==> src/rtl/systolic_matmul_sequencer_pkg.sv <==
// Shared definitions for the systolic matmul sequencer.
//   N              : grid dimension (8x8 boolean OR-of-AND array)
//   WAVEFRONTS     : skewed issue cycles needed to feed every A/B term
//   READOUT_CYCLES : cycles the grid needs to shift out all result rows
//   mat_t          : 8x8 bit matrix, m[row][col]
//   state_t        : sequencer states
package systolic_matmul_sequencer_pkg;

    localparam int N              = 8;
    localparam int WAVEFRONTS     = 2 * N - 1;
    localparam int READOUT_CYCLES = 2 * N;

    typedef logic [N-1:0][N-1:0] mat_t;

    typedef enum logic [2:0] {
        IDLE    = 3'd0,
        ISSUE   = 3'd1,
        DRAIN   = 3'd2,
        READOUT = 3'd3,
        DELIVER = 3'd4
    } state_t;

endpackage

==> src/rtl/systolic_matmul_sequencer_skew.sv <==
// Combinational wavefront generator for the systolic grid edges.
// Ports:
//   a, b : operand matrices, a[i][k], b[k][j]
//   t    : wavefront index (0..14 during issue)
//   in1  : column-edge bus, in1[j] = b[t-j][j]
//   in2  : row-edge bus,    in2[i] = a[i][t-i]
// Terms whose derived index falls outside 0..N-1 drive 0.
module systolic_skew
    import systolic_matmul_sequencer_pkg::*;
(
    input  mat_t         a,
    input  mat_t         b,
    input  logic [4:0]   t,
    output logic [N-1:0] in1,
    output logic [N-1:0] in2
);

    logic [4:0] diff;

    always_comb begin
        in1  = '0;
        in2  = '0;
        diff = '0;
        for (int i = 0; i < N; i++) begin
            diff = t - 5'(i);
            if ((t >= 5'(i)) && (diff < 5'(N))) begin
                in2[i] = a[i][diff[2:0]];
                in1[i] = b[diff[2:0]][i];
            end
        end
    end

endmodule

==> src/rtl/systolic_matmul_sequencer.sv <==
// Host-side sequencer for the 8x8 boolean systolic grid.
// Stores A and B from host row loads, issues skewed wavefronts, drains the
// pipeline, runs the grid readout, captures C and hands it back row by row.
// Ports:
//   clk, reset                 : clock, synchronous active-high reset
//   ld_valid/ld_ready          : row load handshake (ready only in IDLE)
//   ld_sel, ld_row, ld_data    : 0=A/1=B, row index, row bits
//   start, busy                : begin multiply (IDLE only), not-IDLE flag
//   arr_in1, arr_in2           : grid column-edge / row-edge buses
//   arr_readout, arr_out       : grid readout enable, grid bottom-row output
//   res_valid/res_ready        : result row handshake
//   res_row, res_data          : presented result row index and bits
//   done                       : one-cycle pulse after the last row is taken
// All outputs are flops loaded from next-state values, so there is no
// combinational input-to-output path.
module systolic_matmul_sequencer
    import systolic_matmul_sequencer_pkg::*;
#(
    parameter int DRAIN_CYCLES = 8
) (
    input  logic         clk,
    input  logic         reset,
    input  logic         ld_valid,
    output logic         ld_ready,
    input  logic         ld_sel,
    input  logic [2:0]   ld_row,
    input  logic [N-1:0] ld_data,
    input  logic         start,
    output logic         busy,
    output logic [N-1:0] arr_in1,
    output logic [N-1:0] arr_in2,
    output logic         arr_readout,
    input  logic [N-1:0] arr_out,
    output logic         res_valid,
    input  logic         res_ready,
    output logic [2:0]   res_row,
    output logic [N-1:0] res_data,
    output logic         done
);

    state_t       state_q, state_d;
    logic [4:0]   phase_q, phase_d;
    logic [2:0]   row_q, row_d;
    mat_t         a_q, a_d, b_q, b_d, c_q, c_d;

    logic [N-1:0] arr_in1_q, arr_in1_d, arr_in2_q, arr_in2_d;
    logic         arr_readout_q, arr_readout_d;
    logic         res_valid_q, res_valid_d;
    logic [2:0]   res_row_q, res_row_d;
    logic [N-1:0] res_data_q, res_data_d;
    logic         done_q, done_d;
    logic         busy_q, busy_d;
    logic         ld_ready_q, ld_ready_d;

    logic [N-1:0] skew_in1, skew_in2;

    // Driven from the next-cycle matrices and phase so that the registered
    // edge buses line up with ISSUE cycle t, and a load coinciding with
    // start is already visible in the first wavefront.
    systolic_skew u_skew (
        .a   (a_d),
        .b   (b_d),
        .t   (phase_d),
        .in1 (skew_in1),
        .in2 (skew_in2)
    );

    always_comb begin
        state_d = state_q;
        phase_d = phase_q + 5'd1;
        row_d   = row_q;
        a_d     = a_q;
        b_d     = b_q;
        c_d     = c_q;
        done_d  = 1'b0;

        case (state_q)
            IDLE: begin
                phase_d = '0;
                if (ld_valid && ld_ready_q) begin
                    if (ld_sel) b_d[ld_row] = ld_data;
                    else        a_d[ld_row] = ld_data;
                end
                if (start) state_d = ISSUE;
            end
            ISSUE: begin
                if (phase_q == 5'(WAVEFRONTS - 1)) begin
                    state_d = DRAIN;
                    phase_d = '0;
                end
            end
            DRAIN: begin
                if (phase_q == 5'(DRAIN_CYCLES - 1)) begin
                    state_d = READOUT;
                    phase_d = '0;
                end
            end
            READOUT: begin
                // r = phase+1; even r=2m+2 presents C[7-m], i.e. ~phase[3:1].
                if (phase_q[0]) c_d[~phase_q[3:1]] = arr_out;
                if (phase_q == 5'(READOUT_CYCLES - 1)) begin
                    state_d = DELIVER;
                    phase_d = '0;
                    row_d   = '0;
                end
            end
            DELIVER: begin
                phase_d = '0;
                if (res_valid_q && res_ready) begin
                    if (row_q == 3'd7) begin
                        state_d = IDLE;
                        row_d   = '0;
                        done_d  = 1'b1;
                    end else begin
                        row_d = row_q + 3'd1;
                    end
                end
            end
            default: begin
                state_d = IDLE;
                phase_d = '0;
            end
        endcase

        arr_in1_d     = (state_d == ISSUE) ? skew_in1 : '0;
        arr_in2_d     = (state_d == ISSUE) ? skew_in2 : '0;
        arr_readout_d = (state_d == READOUT);
        res_valid_d   = (state_d == DELIVER);
        res_row_d     = row_d;
        res_data_d    = (state_d == DELIVER) ? c_d[row_d] : '0;
        busy_d        = (state_d != IDLE);
        ld_ready_d    = (state_d == IDLE);
    end

    always_ff @(posedge clk) begin
        if (reset) begin
            state_q       <= IDLE;
            phase_q       <= '0;
            row_q         <= '0;
            a_q           <= '0;
            b_q           <= '0;
            c_q           <= '0;
            arr_in1_q     <= '0;
            arr_in2_q     <= '0;
            arr_readout_q <= 1'b0;
            res_valid_q   <= 1'b0;
            res_row_q     <= '0;
            res_data_q    <= '0;
            done_q        <= 1'b0;
            busy_q        <= 1'b0;
            ld_ready_q    <= 1'b1;
        end else begin
            state_q       <= state_d;
            phase_q       <= phase_d;
            row_q         <= row_d;
            a_q           <= a_d;
            b_q           <= b_d;
            c_q           <= c_d;
            arr_in1_q     <= arr_in1_d;
            arr_in2_q     <= arr_in2_d;
            arr_readout_q <= arr_readout_d;
            res_valid_q   <= res_valid_d;
            res_row_q     <= res_row_d;
            res_data_q    <= res_data_d;
            done_q        <= done_d;
            busy_q        <= busy_d;
            ld_ready_q    <= ld_ready_d;
        end
    end

    assign arr_in1     = arr_in1_q;
    assign arr_in2     = arr_in2_q;
    assign arr_readout = arr_readout_q;
    assign res_valid   = res_valid_q;
    assign res_row     = res_row_q;
    assign res_data    = res_data_q;
    assign done        = done_q;
    assign busy        = busy_q;
    assign ld_ready    = ld_ready_q;

endmodule

==> config.mk <==
export PLATFORM = asap7
export DESIGN_NAME = systolic_matmul_sequencer
export DESIGN_NICKNAME = d
export VERILOG_FILES = /design/src/rtl/systolic_matmul_sequencer_pkg.sv /design/src/rtl/systolic_matmul_sequencer_skew.sv /design/src/rtl/systolic_matmul_sequencer.sv
export SDC_FILE = /design/constraint.sdc
export NUM_CORES = 1
export LEC_CHECK = 0
export BUFFER_PORTS_ARGS = -buffer_cell BUFx2_ASAP7_75t_R
export CAP_MARGIN = 20
export CORE_ASPECT_RATIO = 1.1
export CORE_MARGIN = 0.75
export CORE_UTILIZATION = 40
export CORNER = TC
export DETAILED_ROUTE_END_ITERATION = 12
export PLACE_DENSITY_LB_ADDON = 0.12
export RECOVER_POWER = 50
export REMOVE_ABC_BUFFERS = 1
export SETUP_SLACK_MARGIN = 50.0
export SLEW_MARGIN = 10
export SYNTH_ARGS = -nofsm -noshare
export SYNTH_HDL_FRONTEND = slang
export SYNTH_SLANG_ARGS = --single-unit
==> constraint.sdc <==
# times in ps, capacitances in fF
create_clock -name clk -period 760 [get_ports clk]
set_input_delay 76 -clock clk [delete_from_list [all_inputs] [get_ports clk]]
set_output_delay 76 -clock clk [all_outputs]
set_load 2 [all_outputs]
# Word level (Yosys, flattened, before mapping)
# Cells that the tools add are included.
[classes]
n_addsub = 9
mul = 0
n_div = 0
magnitude_cmp = 28
eq_ne = 11
shifts = 0
n_mux = 65
bitwise_logic = 13
reduce_logical = 24
[op_table]
columns = ["operator", "count"]
rows = [
  ["2-to-1 mux 64 bit", 8],
  ["binary-select mux 8 bit (select 3 bit)", 9],
  ["bitwise mux 64 bit", 3],
  ["demux 8 bit (select 3 bit)", 2],
  ["less-than comparator 3 x 4 -> 1 bit, second input constant", 11],
  ["less-than comparator 5 x 4 -> 1 bit, second input constant", 8],
  ["2-to-1 mux 8 bit", 4],
  ["2-to-1 mux 3 bit", 10],
  ["OR reduction 3 bit", 9],
  ["binary-select mux 1 bit (select 3 bit)", 8],
  [">= comparator 5 x 3 -> 1 bit, second input constant", 4],
  ["2-to-1 mux 5 bit", 4],
  ["subtractor 5 x 3 -> 5 bit, second input constant", 4],
  ["one-hot mux 3 bit (5 select lines)", 1],
  ["one-hot mux 5 bit (3 select lines)", 1],
  ["inverter 1 bit", 12],
  ["logical AND 1 bit", 11],
  ["equality test 5 x 4 -> 1 bit, second input constant", 2],
  [">= comparator 5 x 2 -> 1 bit, second input constant", 2],
  ["2-to-1 mux 1 bit", 10],
  ["subtractor 5 x 2 -> 5 bit, second input constant", 2],
  ["equality test 3 x 2 -> 1 bit, second input constant", 3],
  ["equality test 3 bit, second input constant", 3],
  ["2-to-1 mux 7 bit", 1],
  ["other kinds (15)", 18],
]
[totals]
regBits = 232
latch_bits = 0
ramBits = 0
romBits = 0
wordCells = 199
memories = 0

# Longest topological paths before layout
# Gate-level depths: netlist of run 1.
[logic_depth]
depth_word = 10
mapped_depth = 10

# Hierarchy
# From an unflattened synthesis of run 1, not the netlist that was laid out.
[hier_totals]
cells_unflattened = 1388
hier_area_um2 = 173.910
[by_module_without_submodules]
columns = ["mod", "instances", "cells_each", "area_each_um2", "seq_area_each_um2"]
rows = [
  ["systolic_matmul_sequencer", 1, 1159, 151.778, 67.360],
  ["systolic_skew", 1, 229, 22.132, 0.000],
]

# Worst setup path after synthesis of run 1
# OpenSTA, ideal clock, no wires.
[synth_timing]
path_type = "input to register"
startpoint = "in ld_row[1]"
endpoint = "reg arr_in1_q[3], in the netlist arr_in1[3]"
arrival_time_ps = 354.3
required_time_ps = 742.2
path_slack_ps = 387.9
path_stages = 9
path_cell_list = "BUFx2 > AND2x2 > AND5x1 > BUFx2 > NAND2x1 > OA211x2 > AO21x1 > OAI22x1 > OA21x2"
[synth_between]
elab_chain_len = 10
[synth_lines]
columns = ["element", "line", "source"]
rows = [
  ["start: declaration", "systolic_matmul_sequencer.sv:26", "input logic [2:0] ld_row,"],
  ["less-than comparator 3 x 4 -> 1 bit (not written as such) or >= comparator 3 x 1 -> 1 bit (tied branches)", "systolic_matmul_sequencer.sv:81", "if (ld_sel) b_d[ld_row] = ld_data;"],
  ["logical AND 1 bit (not written as such)", "systolic_matmul_sequencer.sv:81", ""],
  ["2-to-1 mux 8 bit (not written as such)", "systolic_matmul_sequencer.sv:81", ""],
  ["demux 8 bit (select 3 bit) (*)", "systolic_matmul_sequencer.sv:81", ""],
  ["bitwise mux 64 bit (*)", "systolic_matmul_sequencer.sv:81", ""],
  ["2-to-1 mux 64 bit (*)", "systolic_matmul_sequencer.sv:81", ""],
  ["2-to-1 mux 64 bit (*)", "systolic_matmul_sequencer.sv:80", "if (ld_valid && ld_ready_q) begin"],
  ["2-to-1 mux 64 bit (*)", "systolic_matmul_sequencer.sv:77", "case (state_q)"],
  ["binary-select mux 8 bit (select 3 bit) (*)", "systolic_matmul_sequencer_skew.sv:28", "in1[i] = b[diff[2:0]][i];"],
  ["2-to-1 mux 4 bit (not written as such) (*)", "systolic_matmul_sequencer_skew.sv:28", ""],
  ["end signal: assignment", "systolic_matmul_sequencer.sv:159", "arr_in1_q <= arr_in1_d;"],
  ["end: declaration", "systolic_matmul_sequencer.sv:46", "logic [N-1:0] arr_in1_q, arr_in1_d, arr_in2_q, arr_in2_d;"],
]
# Every way passes the cells marked *; elsewhere a longest branch is shown, timed or not. The select of a mux whose other input is x is not followed.
# A chain may end at the register's enable or synchronous reset.

# Final worst setup path of run 1
[layout_timing]
startpoint = "reg phase_q[0]"
endpoint = "reg arr_in2_q[4], in the netlist arr_in2[4]"
[layout_between]
elab_chain_len = 8
[layout_lines]
columns = ["element", "line", "source"]
rows = [
  ["start: declaration", "systolic_matmul_sequencer.sv:42", "logic [4:0] phase_q, phase_d;"],
  ["start signal: assignment", "systolic_matmul_sequencer.sv:154", "phase_q <= phase_d;"],
  ["adder 5 x 1 -> 5 bit (tied with other cells)", "systolic_matmul_sequencer.sv:70", "phase_d = phase_q + 5'd1;"],
  ["2-to-1 mux 5 bit, on equally long branches", "systolic_matmul_sequencer.sv:101, systolic_matmul_sequencer.sv:87, systolic_matmul_sequencer.sv:93", ""],
  ["one-hot mux 5 bit (3 select lines)", "systolic_matmul_sequencer.sv:77", ""],
  ["subtractor 5 x 3 -> 5 bit", "systolic_matmul_sequencer_skew.sv:25", "diff = t - 5'(i);"],
  ["less-than comparator 5 x 4 -> 1 bit", "systolic_matmul_sequencer_skew.sv:26", "if ((t >= 5'(i)) && (diff < 5'(N))) begin"],
  ["logical AND 1 bit", "systolic_matmul_sequencer_skew.sv:26", ""],
  ["inverter 1 bit (no source line)", "n/a", ""],
  ["OR reduction 3 bit (no source line)", "n/a", ""],
  ["end signal: assignment", "systolic_matmul_sequencer.sv:160", "arr_in2_q <= arr_in2_d;"],
  ["end: declaration", "systolic_matmul_sequencer.sv:46", ""],
]
# Parallel ways exist; a longest one is shown, timed or not. The select of a mux whose other input is x is not followed.

==> impl_results.md, run 1 <==
* Initial drt markers at ~400
* Post-CTS sizing at 0
* Sequential share of power at between 50% and 60%
* Status: finished, final reports clean
* DP HPWL at 2870 µm
* Max-cap violations at 0
* Hold Buf Count CTS at 0
* Max Transition Viols Final at 0
* Hold Crit Class: in2reg
* Clk sink count at 231
* Tightest Pin Transition at 286.9 ps
* Initial Utilization at 40.71%
* Highest Clock Rate at 1743 MHz
* Share of cells above drive strength 1 at 23.56%
* # rows at 80
* M2 usage at between 20% and 30%
* # DRC at 0
* Min Hold Slack at 34.67 ps
* ANT nets after route at 0
* CTS Buffer Depth at 3
* Reg clk slew, reported paths at 17 ps
* Skew final at ~8.0 ps
* H-tree Lvls at 1
* Maximum vdd drop at 1.934 mV
* Layout area overhead at 3.296%
* Grt ovf at 0
* Vias/cell at around 8.5
* Adder-cell share of the synthesized area at 0%
* Num CTS Buffers at 15
* Sw power at 0.1748 mW
* Final WL at 4515 µm
* CTS tree: done
* Total negative slack at 0 ps
* XOR/XNOR Fraction of Synth Area at 0.6425%
* Yosys warnings at 1
* Main combinational cell family by area after synthesis: simple AND/OR/NAND/NOR gates
* Total I/O pin count at 57
* Die Width at 21.43 µm
* Clock power share at 39.3%
* First-pass GRT wire length at 6639 µm
* CP Launch Type: flop
* Part of the cycle the worst path needs at 75.50%
* Slew HR at 10.35%
* Largest net degree at the start of global routing at 107
* CTS root buffer: BUFx8
* GP Congestion at 0.5630
* Post-synthesis register bit count at 231
* Vias at roughly 13000
* Crit Path Class: reg2reg
* Port Buf Inserts at 56
* Overall Global Routing Usage at between 10% and 20%
* RSZ-0062 raised after global routing: false
* Internal Pwr Total at 0.5327 mW
* DIE HEIGHT at 23.42 µm
* Worst EP required at between 800 and 900 ps
* Simple logic cell fraction of the synthesized area at 29.99%
* Gr busiest metal: M2
* Drt first pass iters at 4
* Fin. Hold Viols at 0
* Largest fanout on the critical path at 28
* Setup WS pre-CTS at 242.7 ps
* Seq/Total Area, Yosys at 38.55%
* Vias in the first global route at 10892
* Combinational cell fraction of total power at 8.9%
* Antenna diodes at 0
* DIE AREA at 501.8 µm²
* Placed Cells incl. Taps at 1486
* M3 usage in global routing at around 22%
* Final min period at 573.8 ps
* Fin cells at approximately 1500
* Compound-cell area share of the yosys netlist at about a quarter
* CP arrival at 649 ps
* Power Density at 3921 nW/µm²
* WL per Instance at 2.990 µm
* Distinct cells, synth at 39
* M4 Use GR at between 1.5 and 2%
* Worst-Skew Late Latency at 84 ps
* Switch share at 24.70%
* Syn Inst Count at 1380
* Net count, final at between 1000 and 1500
* Worst setup margin at around 190 ps
* CORE AREA at 429.2 µm²
* Commonest non-fill, non-tap cell in the layout: DFFHQNx1
* Leakage at 171.5 nW
* Commonest cells after routing, fill and taps aside: DFFHQNx1, NOR2x1, AND3x1
* Post-CTS Setup Inserts at 0
* Post-Syn Area per Cell at 0.1266 µm²
* Crit path capture type: flop
* Cell area after synthesis at 174.7 µm²
* Endpoints failing setup at 0
==> power groups by stage <==
stage                     Clock (mW)  Combinational (mW)  Sequential (mW)
after global routing           0.291              0.0653            0.366
after CTS                      0.281              0.0628            0.368
after global placement             0              0.0628            0.379
after detailed placement           0              0.0626            0.379
after floorplan                    0              0.0394            0.379
final                          0.278              0.0627            0.367
==> path summary, 6_finish.rpt <==
| check | startpoint | to | slack, ps | depth (start not counted) |
|---|---|---|---|---|
| setup reg to reg | phase_q[0]$_SDFF_PP0_ | arr_in2[4]$_SDFF_PP0_ | 186 | 9 |
| hold reg to reg | a_q[47]$_SDFF_PP0_ | a_q[47]$_SDFF_PP0_ | 58 | 1 |
| hold / removal | ld_row[1] | a_q[8]$_SDFF_PP0_ | 35 | 3 |
| setup / recovery | phase_q[0]$_SDFF_PP0_ | arr_in2[4]$_SDFF_PP0_ | 186 | 9 |
==> final cells by class <==
type / count / area (µm²)
clock buffers: 22 / 5.380
fillers: 2152 / 248.7
clock inverters: 2 / 0.1458
repair buffers: 61 / 4.666
flip-flops and latches: 231 / 67.36
well taps: 160 / 4.666
multi-input cells: 961 / 95.06
inverters: 73 / 3.208
==> worst max-delay path, stage by stage (launching register included) <==
cell and delay (ps):
DFFHQNx1 49, BUFx2 66, INVx1 77, OR5x1 77, AO21x1 43, BUFx3 45, AND3x1 59, OA211x2 57
OR4x1 37, OA211x2 37
==> metal layers <==
metal  up-vias  routed length, µm
M7           -                  0
M6           0                  0
M5           0                 97
M4          67                320
M3         676               2255
M2        7267               1842
M1        4754                  -
==> flip-flops by register name, indices dropped and copies added (netlist names), 3 cells and up <==
signal,flops
phase_q,5
b_q,64
res_row,3
arr_in2,8
arr_in1,8
state_q,3
res_data,8
c_q,64
a_q,64
==> kinds of logic (layout without fill, tap and decap cells) <==
| kind of cell | count (synthesis) | after routing |
|---|---|---|
| buf+inv | 188 | 158 |
| simple gates | 576 | 576 |
| flops | 231 | 231 |
| compound gates | 378 | 378 |
| xor+xnor | 7 | 7 |
==> synth_stat cells <==
master | instances | area [µm²]
XNOR2x2 | 6 | 0.9623
AOI22x1 | 5 | 0.7290
INVx1 | 71 | 3.106
OR2x2 | 10 | 0.8748
AO221x1 | 12 | 1.750
NOR2x1 | 151 | 13.21
AO32x1 | 4 | 0.4666
AOI21x1 | 40 | 4.666
AOI211x1 | 18 | 3.149
OR5x1 | 7 | 0.8165
OA31x2 | 4 | 0.8748
BUFx3 | 8 | 0.6998
AO21x1 | 143 | 12.51
DFFHQNx1 | 231 | 67.36
OR3x1 | 25 | 2.187
INVx2 | 2 | 0.1166
OA221x2 | 1 | 0.2333
BUFx2 | 103 | 7.509
NAND3x1 | 1 | 0.1604
AND3x1 | 148 | 12.95
OA211x2 | 60 | 6.998
AND3x4 | 1 | 0.2041
AND2x2 | 81 | 7.086
AND2x4 | 1 | 0.1458
OA21x2 | 59 | 6.022
NAND2x1 | 82 | 7.173
OR4x1 | 27 | 2.756
OA33x2 | 6 | 0.8748
XOR2x2 | 1 | 0.1604
NOR3x1 | 4 | 0.6415
AOI221x1 | 1 | 0.2041
BUFx6f | 4 | 0.5832
AND5x1 | 6 | 0.6998
OAI21x1 | 12 | 1.400
AO222x2 | 2 | 0.3499
NAND2x2 | 1 | 0.1458
AND5x2 | 1 | 0.2916
AND4x1 | 30 | 3.062
OAI22x1 | 11 | 1.604
==> through the flow <==
stage                     cell area (µm²)  power (mW)  utilization (%)
after global placement              175.3      0.4419            40.84
after floorplan                     165.9      0.4188                -
after detailed placement            175.3      0.4416            40.84
after global routing                180.5      0.7228            42.05
after CTS                           180.8      0.7113            42.13
final                               180.5      0.7076            42.05
Note: power is estimated with default switching activity, not from simulation.
==> run 2: changes to the inputs <==
clock period = 540 ps   (was 760 ps; I/O delays follow)
==> run 2 against run 1 <==
  * The flow now finishes with violations (max-slew violations)
  * Critical path depth decreased by 6
  * Hold slack lost 24 ps
  * Sequential share of layout area decreased by 0.49 points
  * Sequential cell count did not move
  * Total power grew 46%
  * Clock-buffer cell count grew 3
  * Critical path type is now in2reg
  * Largest power group unchanged
==> impl_results.md, run 2 (same netlist as run 1, synthesis figures left out) <==
* DIE AREA at 501.8 µm² (unchanged)
* CTS root buffer: BUFx8
* Max-cap violations at 0 (unchanged)
* CP Launch Type: primary input
* Commonest cells after routing, fill and taps aside: DFFHQNx1, NOR2x1, AND3x1
* Antenna diodes at 0 (unchanged)
* Crit Path Class: in2reg
* Layout area overhead at 4.681%
* GP Congestion at 0.5685 (+0.98%)
* Vias at 12760 (-0.031%)
* Total negative slack at 0 ps (unchanged)
* CTS Buffer Depth at 3 (unchanged)
* DP HPWL at 2867 µm (-0.10%)
* Post-CTS Setup Inserts at 0 (unchanged)
* Post-CTS sizing at 0 (unchanged)
* Maximum vdd drop at 2.611 mV (+35%)
* CTS tree: done
* Part of the cycle the worst path needs at 87.46%
* # DRC at 0 (unchanged)
* Reg2Reg Depth at 8 (-1)
* Failing checks: max-slew violations
* Hold Crit Class: in2reg
* Final WL at 4504 µm (-0.24%)
* Largest net degree at the start of global routing at 62 (-42%)
* Status: finished with violations
* H-tree Lvls at 1 (unchanged)
* ANT nets after route at 0 (unchanged)
* RSZ-0062 raised after global routing: false
* Leakage at 175.1 nW (+2.1%)
* Worst EP required at 612 ps (-223 ps)
* Power Density at 5646 nW/µm² (+44%)
* Crit path capture type: flop
* WL per Instance at 2.950 µm (-1.4%)
* # rows at 80 (unchanged)
* Initial Utilization at 40.71% (unchanged)
* Initial drt markers at 281 (-30%)
* Worst r2r src: state_q[2]$_SDFF_PP0_
* CP arrival at 545 ps (-104 ps)
* Vias in the first global route at 11337 (+4.1%)
* Highest Clock Rate at 2117 MHz
* Port Buf Inserts at 56 (unchanged)
* Share of cells above drive strength 1 at 24.58% (+1.0 points)
* Total I/O pin count at 57 (unchanged)
* Worst-Skew Late Latency at 86 ps (about the same)
* Grt ovf at 0 (unchanged)
* Finished Core Util at 42.61% (+0.56 points)
* Max Transition Viols Final at 62 (+62)
* Die Width at 21.43 µm (unchanged)
* DIE HEIGHT at 23.42 µm (unchanged)
* Net count, final at 1384 (+1.2%)
* Tightest Pin Transition at 421.3 ps (+134.4 ps)
* Final min period at 472.3 ps
* Critical Path Sink: b_q[47]$_SDFF_PP0_
* Vias/cell at 8.356 (-1.1%)
* Fin. Hold Viols at 0 (unchanged)
* CP Launch Point: reset
* First-pass GRT wire length at 6647 µm (+0.12%)
* Reg clk slew, reported paths at 17 ps (about the same)
* Drt first pass iters at 4 (unchanged)
* Endpoints failing setup at 0 (unchanged)
* Hold Buf Count CTS at 0 (unchanged)
* Slew HR at -31.65% (-42 points)
* Skew final at 8.030 ps (+0.03694 ps)
* Reg-to-reg setup timing slack at 74 ps (-113 ps)
* Largest fanout on the critical path at 61 (+120%)
* Commonest non-fill, non-tap cell in the layout: DFFHQNx1
* Overall Global Routing Usage at 10.52% (-0.021 points)
* R2R Path End: arr_in2[7]$_SDFF_PP0_
* Num CTS Buffers at 16 (+1)
* CORE AREA at 429.2 µm² (unchanged)
* Clk sink count at 231 (unchanged)
* Biggest regs: a_q x64, b_q x64, c_q x64
run 2: changes by cell type in the layout (fill, tap and decap cells not counted), sizes merged:
| cell | before | now |
|---|---|---|
| BUF | 83 | 101 |
| INV | 75 | 73 |
| CKINVDC | 0 | 1 |
run 2: worst min path at each step:
stage	startpoint	to	slack, ps	depth (start not counted)
floorplan	reset	a_q[26]$_SDFF_PP0_	49	1
global placement	a_q[11]$_SDFF_PP0_	a_q[11]$_SDFF_PP0_	58	1
detailed placement	a_q[25]$_SDFF_PP0_	a_q[25]$_SDFF_PP0_	58	1
CTS	arr_out[1]	c_q[1]$_SDFF_PP0_	7	4
global route	ld_row[1]	a_q[8]$_SDFF_PP0_	9	3
finish	ld_data[3]	b_q[11]$_SDFF_PP0_	10	3
run 2: power breakdown:
group | internal, mW | switching (mW)
logic | 0.0286 | 0.0615
clock network | 0.235 | 0.191
registers | 0.514 | 0.00220
run 2: layer usage:
layer	wire length, µm	global-route usage, %	share of wire, %
M6	0	0	0
M7	0	0	0
M2	1871	25.57	42
M4	273	1.548	6.1
M5	124	2.407	2.8
M3	2235	21.57	50
run 2: critical path: stages:
cell,delay [ps]
BUFx2,107
INVx1,224
OA211x2,121
run 2: through the flow:
step / instance area, µm² / power (mW) / hold slack, ps / setup WS (ps) / instances
floorplan: 165.9 / 0.5894 / 48.71 / -15.42 / 1265
global placement: 176.7 / 0.6236 / 57.62 / 89.43 / 1501
detailed placement: 176.7 / 0.6233 / 57.67 / 85.40 / 1501
CTS: 183.1 / 1.039 / 6.730 / 84.23 / 1527
global route: 182.9 / 1.056 / 8.821 / 41.68 / 1527
finish: 182.9 / 1.033 / 10.45 / 67.69 / 1527
run 2: layout make-up:
class | count | area [µm²]
fill | 2194 | 246.3
multi-input combinational | 961 | 95.29
sequential | 231 | 67.36
clock buffer | 25 | 6.094
timing repair buffer | 76 | 5.905
tap | 160 | 4.666
inverter | 73 | 3.208
clock inverter | 1 | 0.3791
==> run 3: changes to the inputs <==
clock period = 510 ps   (was 540 ps; I/O delays follow)
==> run 3 against run 2 <==
  * The run now ends clean
  * Non-clock buffer count increased by 4
  * Clock skew decreased by 0.88 ps
  * Largest cell class unchanged
  * Total power increased by 5.3%
  * Clock power increased by 4.7%
  * Sequential power increased by 5.6%
  * First-iteration DRC count increased by 2.1%
  * Via count increased by 0.27%
  * Global-route usage about the same
  * Utilization about the same
  * Combinational power increased by 5.2%
  * Sequential share of layout area about the same
  * Sequential cell count unchanged
==> impl_results.md, run 3 (same netlist as run 1, synthesis figures left out) <==
* # DRC at 0 (unchanged)
* Placed Cells incl. Taps at 1505 (+0.27%)
* DP HPWL at 2946 µm (+2.8%)
* Die Width at 21.43 µm (unchanged)
* Biggest regs: a_q x64, b_q x64, c_q x64
* Leakage at 175.6 nW (+0.33%)
* GP Congestion at 0.5693 (+0.14%)
* # rows at 80 (unchanged)
* Fin cells at 1530 (+0.20%)
* Final min period at 457.8 ps
* H-tree Lvls at 1 (unchanged)
* Commonest non-fill, non-tap cell in the layout: DFFHQNx1
* CTS Buffer Depth at 3 (unchanged)
* Worst-Skew Late Latency at 84 ps (-2 ps)
* ANT nets after route at 0 (unchanged)
* DIE HEIGHT at 23.42 µm (unchanged)
* Grt ovf at 0 (unchanged)
* Fin. Hold Viols at 0 (unchanged)
* Hold Buf Count CTS at 0 (unchanged)
* Max stage delay on crit path at 70 ps (-155 ps)
* RSZ-0062 raised after global routing: false
* CP arrival at 521 ps (-24 ps)
* CP Launch Type: flop
* Tightest Pin Transition at 224.4 ps (-196.8 ps)
* Endpoints failing setup at 0 (unchanged)
* CORE AREA at 429.2 µm² (unchanged)
* CTS tree: done
* Post-CTS sizing at 0 (unchanged)
* Antenna diodes at 0 (unchanged)
* Hold Crit Class: in2reg
* Critical path's top delay family: simple AND/OR/NAND/NOR gates
* Total power at 1.087 mW (+5.3%)
* Power Density at 5938 nW/µm² (+5.2%)
* Layout area overhead at 4.790%
* Post-CTS Setup Inserts at 0 (unchanged)
* Skew final at 7.152 ps (-0.8775 ps)
* Clk sink count at 231 (unchanged)
* Part of the cycle the worst path needs at between 80% and 90%
* Worst path bufs/invs at 2 (unchanged)
* Fill count at 2149 (-2.1%)
* Initial drt markers at 287 (+2.1%)
* Net count, final at 1387 (+0.22%)
* Overall Global Routing Usage at 10.53% (about the same)
* Drt first pass iters at 4 (unchanged)
* Slew HR at 29.87% (+62 points)
* Min Hold Slack at 5.535 ps (-4.912 ps)
* Initial Utilization at 40.71% (unchanged)
* Max-cap violations at 0 (unchanged)
* Status: finished, final reports clean
* Max Transition Viols Final at 0 (-100%)
* CP max stage cell: BUFx2
* Largest fanout on the critical path at 27 (-56%)
* Reg clk slew, reported paths at 17 ps (about the same)
* Setup WS pre-CTS at 89.03 ps (+3.626 ps)
* Num CTS Buffers at 15 (-1)
* First-pass GRT wire length at 6669 µm (+0.33%)
* Cell chain of the critical path: BUFx2 > NOR3x1 > AND3x1 > NAND2x1 > NAND3x1 > BUFx6f > AND3x1 > OR4x1 > OAI22x1
* Vias/cell at 8.363 (about the same)
* DIE AREA at 501.8 µm² (unchanged)
* Commonest cells after routing, fill and taps aside: DFFHQNx1, NOR2x1, AND3x1
* Crit path capture type: flop
* Total I/O pin count at 57 (unchanged)
* Largest net degree at the start of global routing at 64 (+3.2%)
* Vias at 12795 (+0.27%)
* Worst EP required at 573 ps (-39 ps)
* Final WL at 4490 µm (-0.31%)
* CTS root buffer: BUFx8
* Total negative slack at 0 ps (unchanged)
* Maximum vdd drop at 2.502 mV (-4.2%)
* Crit Path Class: reg2reg
* Crit-path most repeated cell: AND3x1
* Vias in the first global route at 11296 (-0.36%)
* Share of cells above drive strength 1 at 24.74% (+0.17 points)
* Port Buf Inserts at 56 (unchanged)
* Worst setup margin at 52.16 ps (-15.53 ps)
* Highest Clock Rate at 2184 MHz
* WL per Instance at 2.935 µm (-0.51%)
## run 3: where the power goes
group          leakage [nW]  switching (mW)  total [mW]  internal [mW]
combinational           116          0.0646      0.0949         0.0303
sequential             50.6         0.00238       0.546          0.544
clock                  9.36           0.200       0.446          0.246
total                   176           0.267        1.09          0.820
## run 3: area by class of cell
type	instances	area [µm²]	share of cell area [%]
multi-input cells	961	95.18	51.98
clock buffers	23	5.949	3.249
repair buffers	80	6.328	3.456
clock inverters	2	0.3937	0.2150
flip-flops and latches	231	67.36	36.79
well taps	160	4.666	2.548
inverters	73	3.222	1.760
## run 3: final timing paths
path              cells past startpoint                endpoint  slack (ps)             startpoint
setup / recovery                      9  res_data[3]$_SDFF_PP0_          52  phase_q[0]$_SDFF_PP0_
hold / removal                        2      c_q[37]$_SDFF_PP0_           6                  reset
setup reg to reg                      9  res_data[3]$_SDFF_PP0_          52  phase_q[0]$_SDFF_PP0_
hold reg to reg                       1      a_q[11]$_SDFF_PP0_          58     a_q[11]$_SDFF_PP0_
## run 3: stage by stage
stage                     cell area (µm²)  util [%]
after floorplan                     165.9         -
after global placement              177.1     41.27
after detailed placement            177.1     41.27
after CTS                           183.5     42.74
after global routing                183.1     42.66
final                               183.1     42.66
## run 3: per-layer routing
metal / wire, µm / share of wire [%] / track usage [%]
M6: 0 / 0 / 0
M2: 1839 / 41 / 25.35
M4: 298 / 6.6 / 1.525
M5: 73 / 1.6 / 1.510
M3: 2279 / 51 / 22.49
M7: 0 / 0 / 0
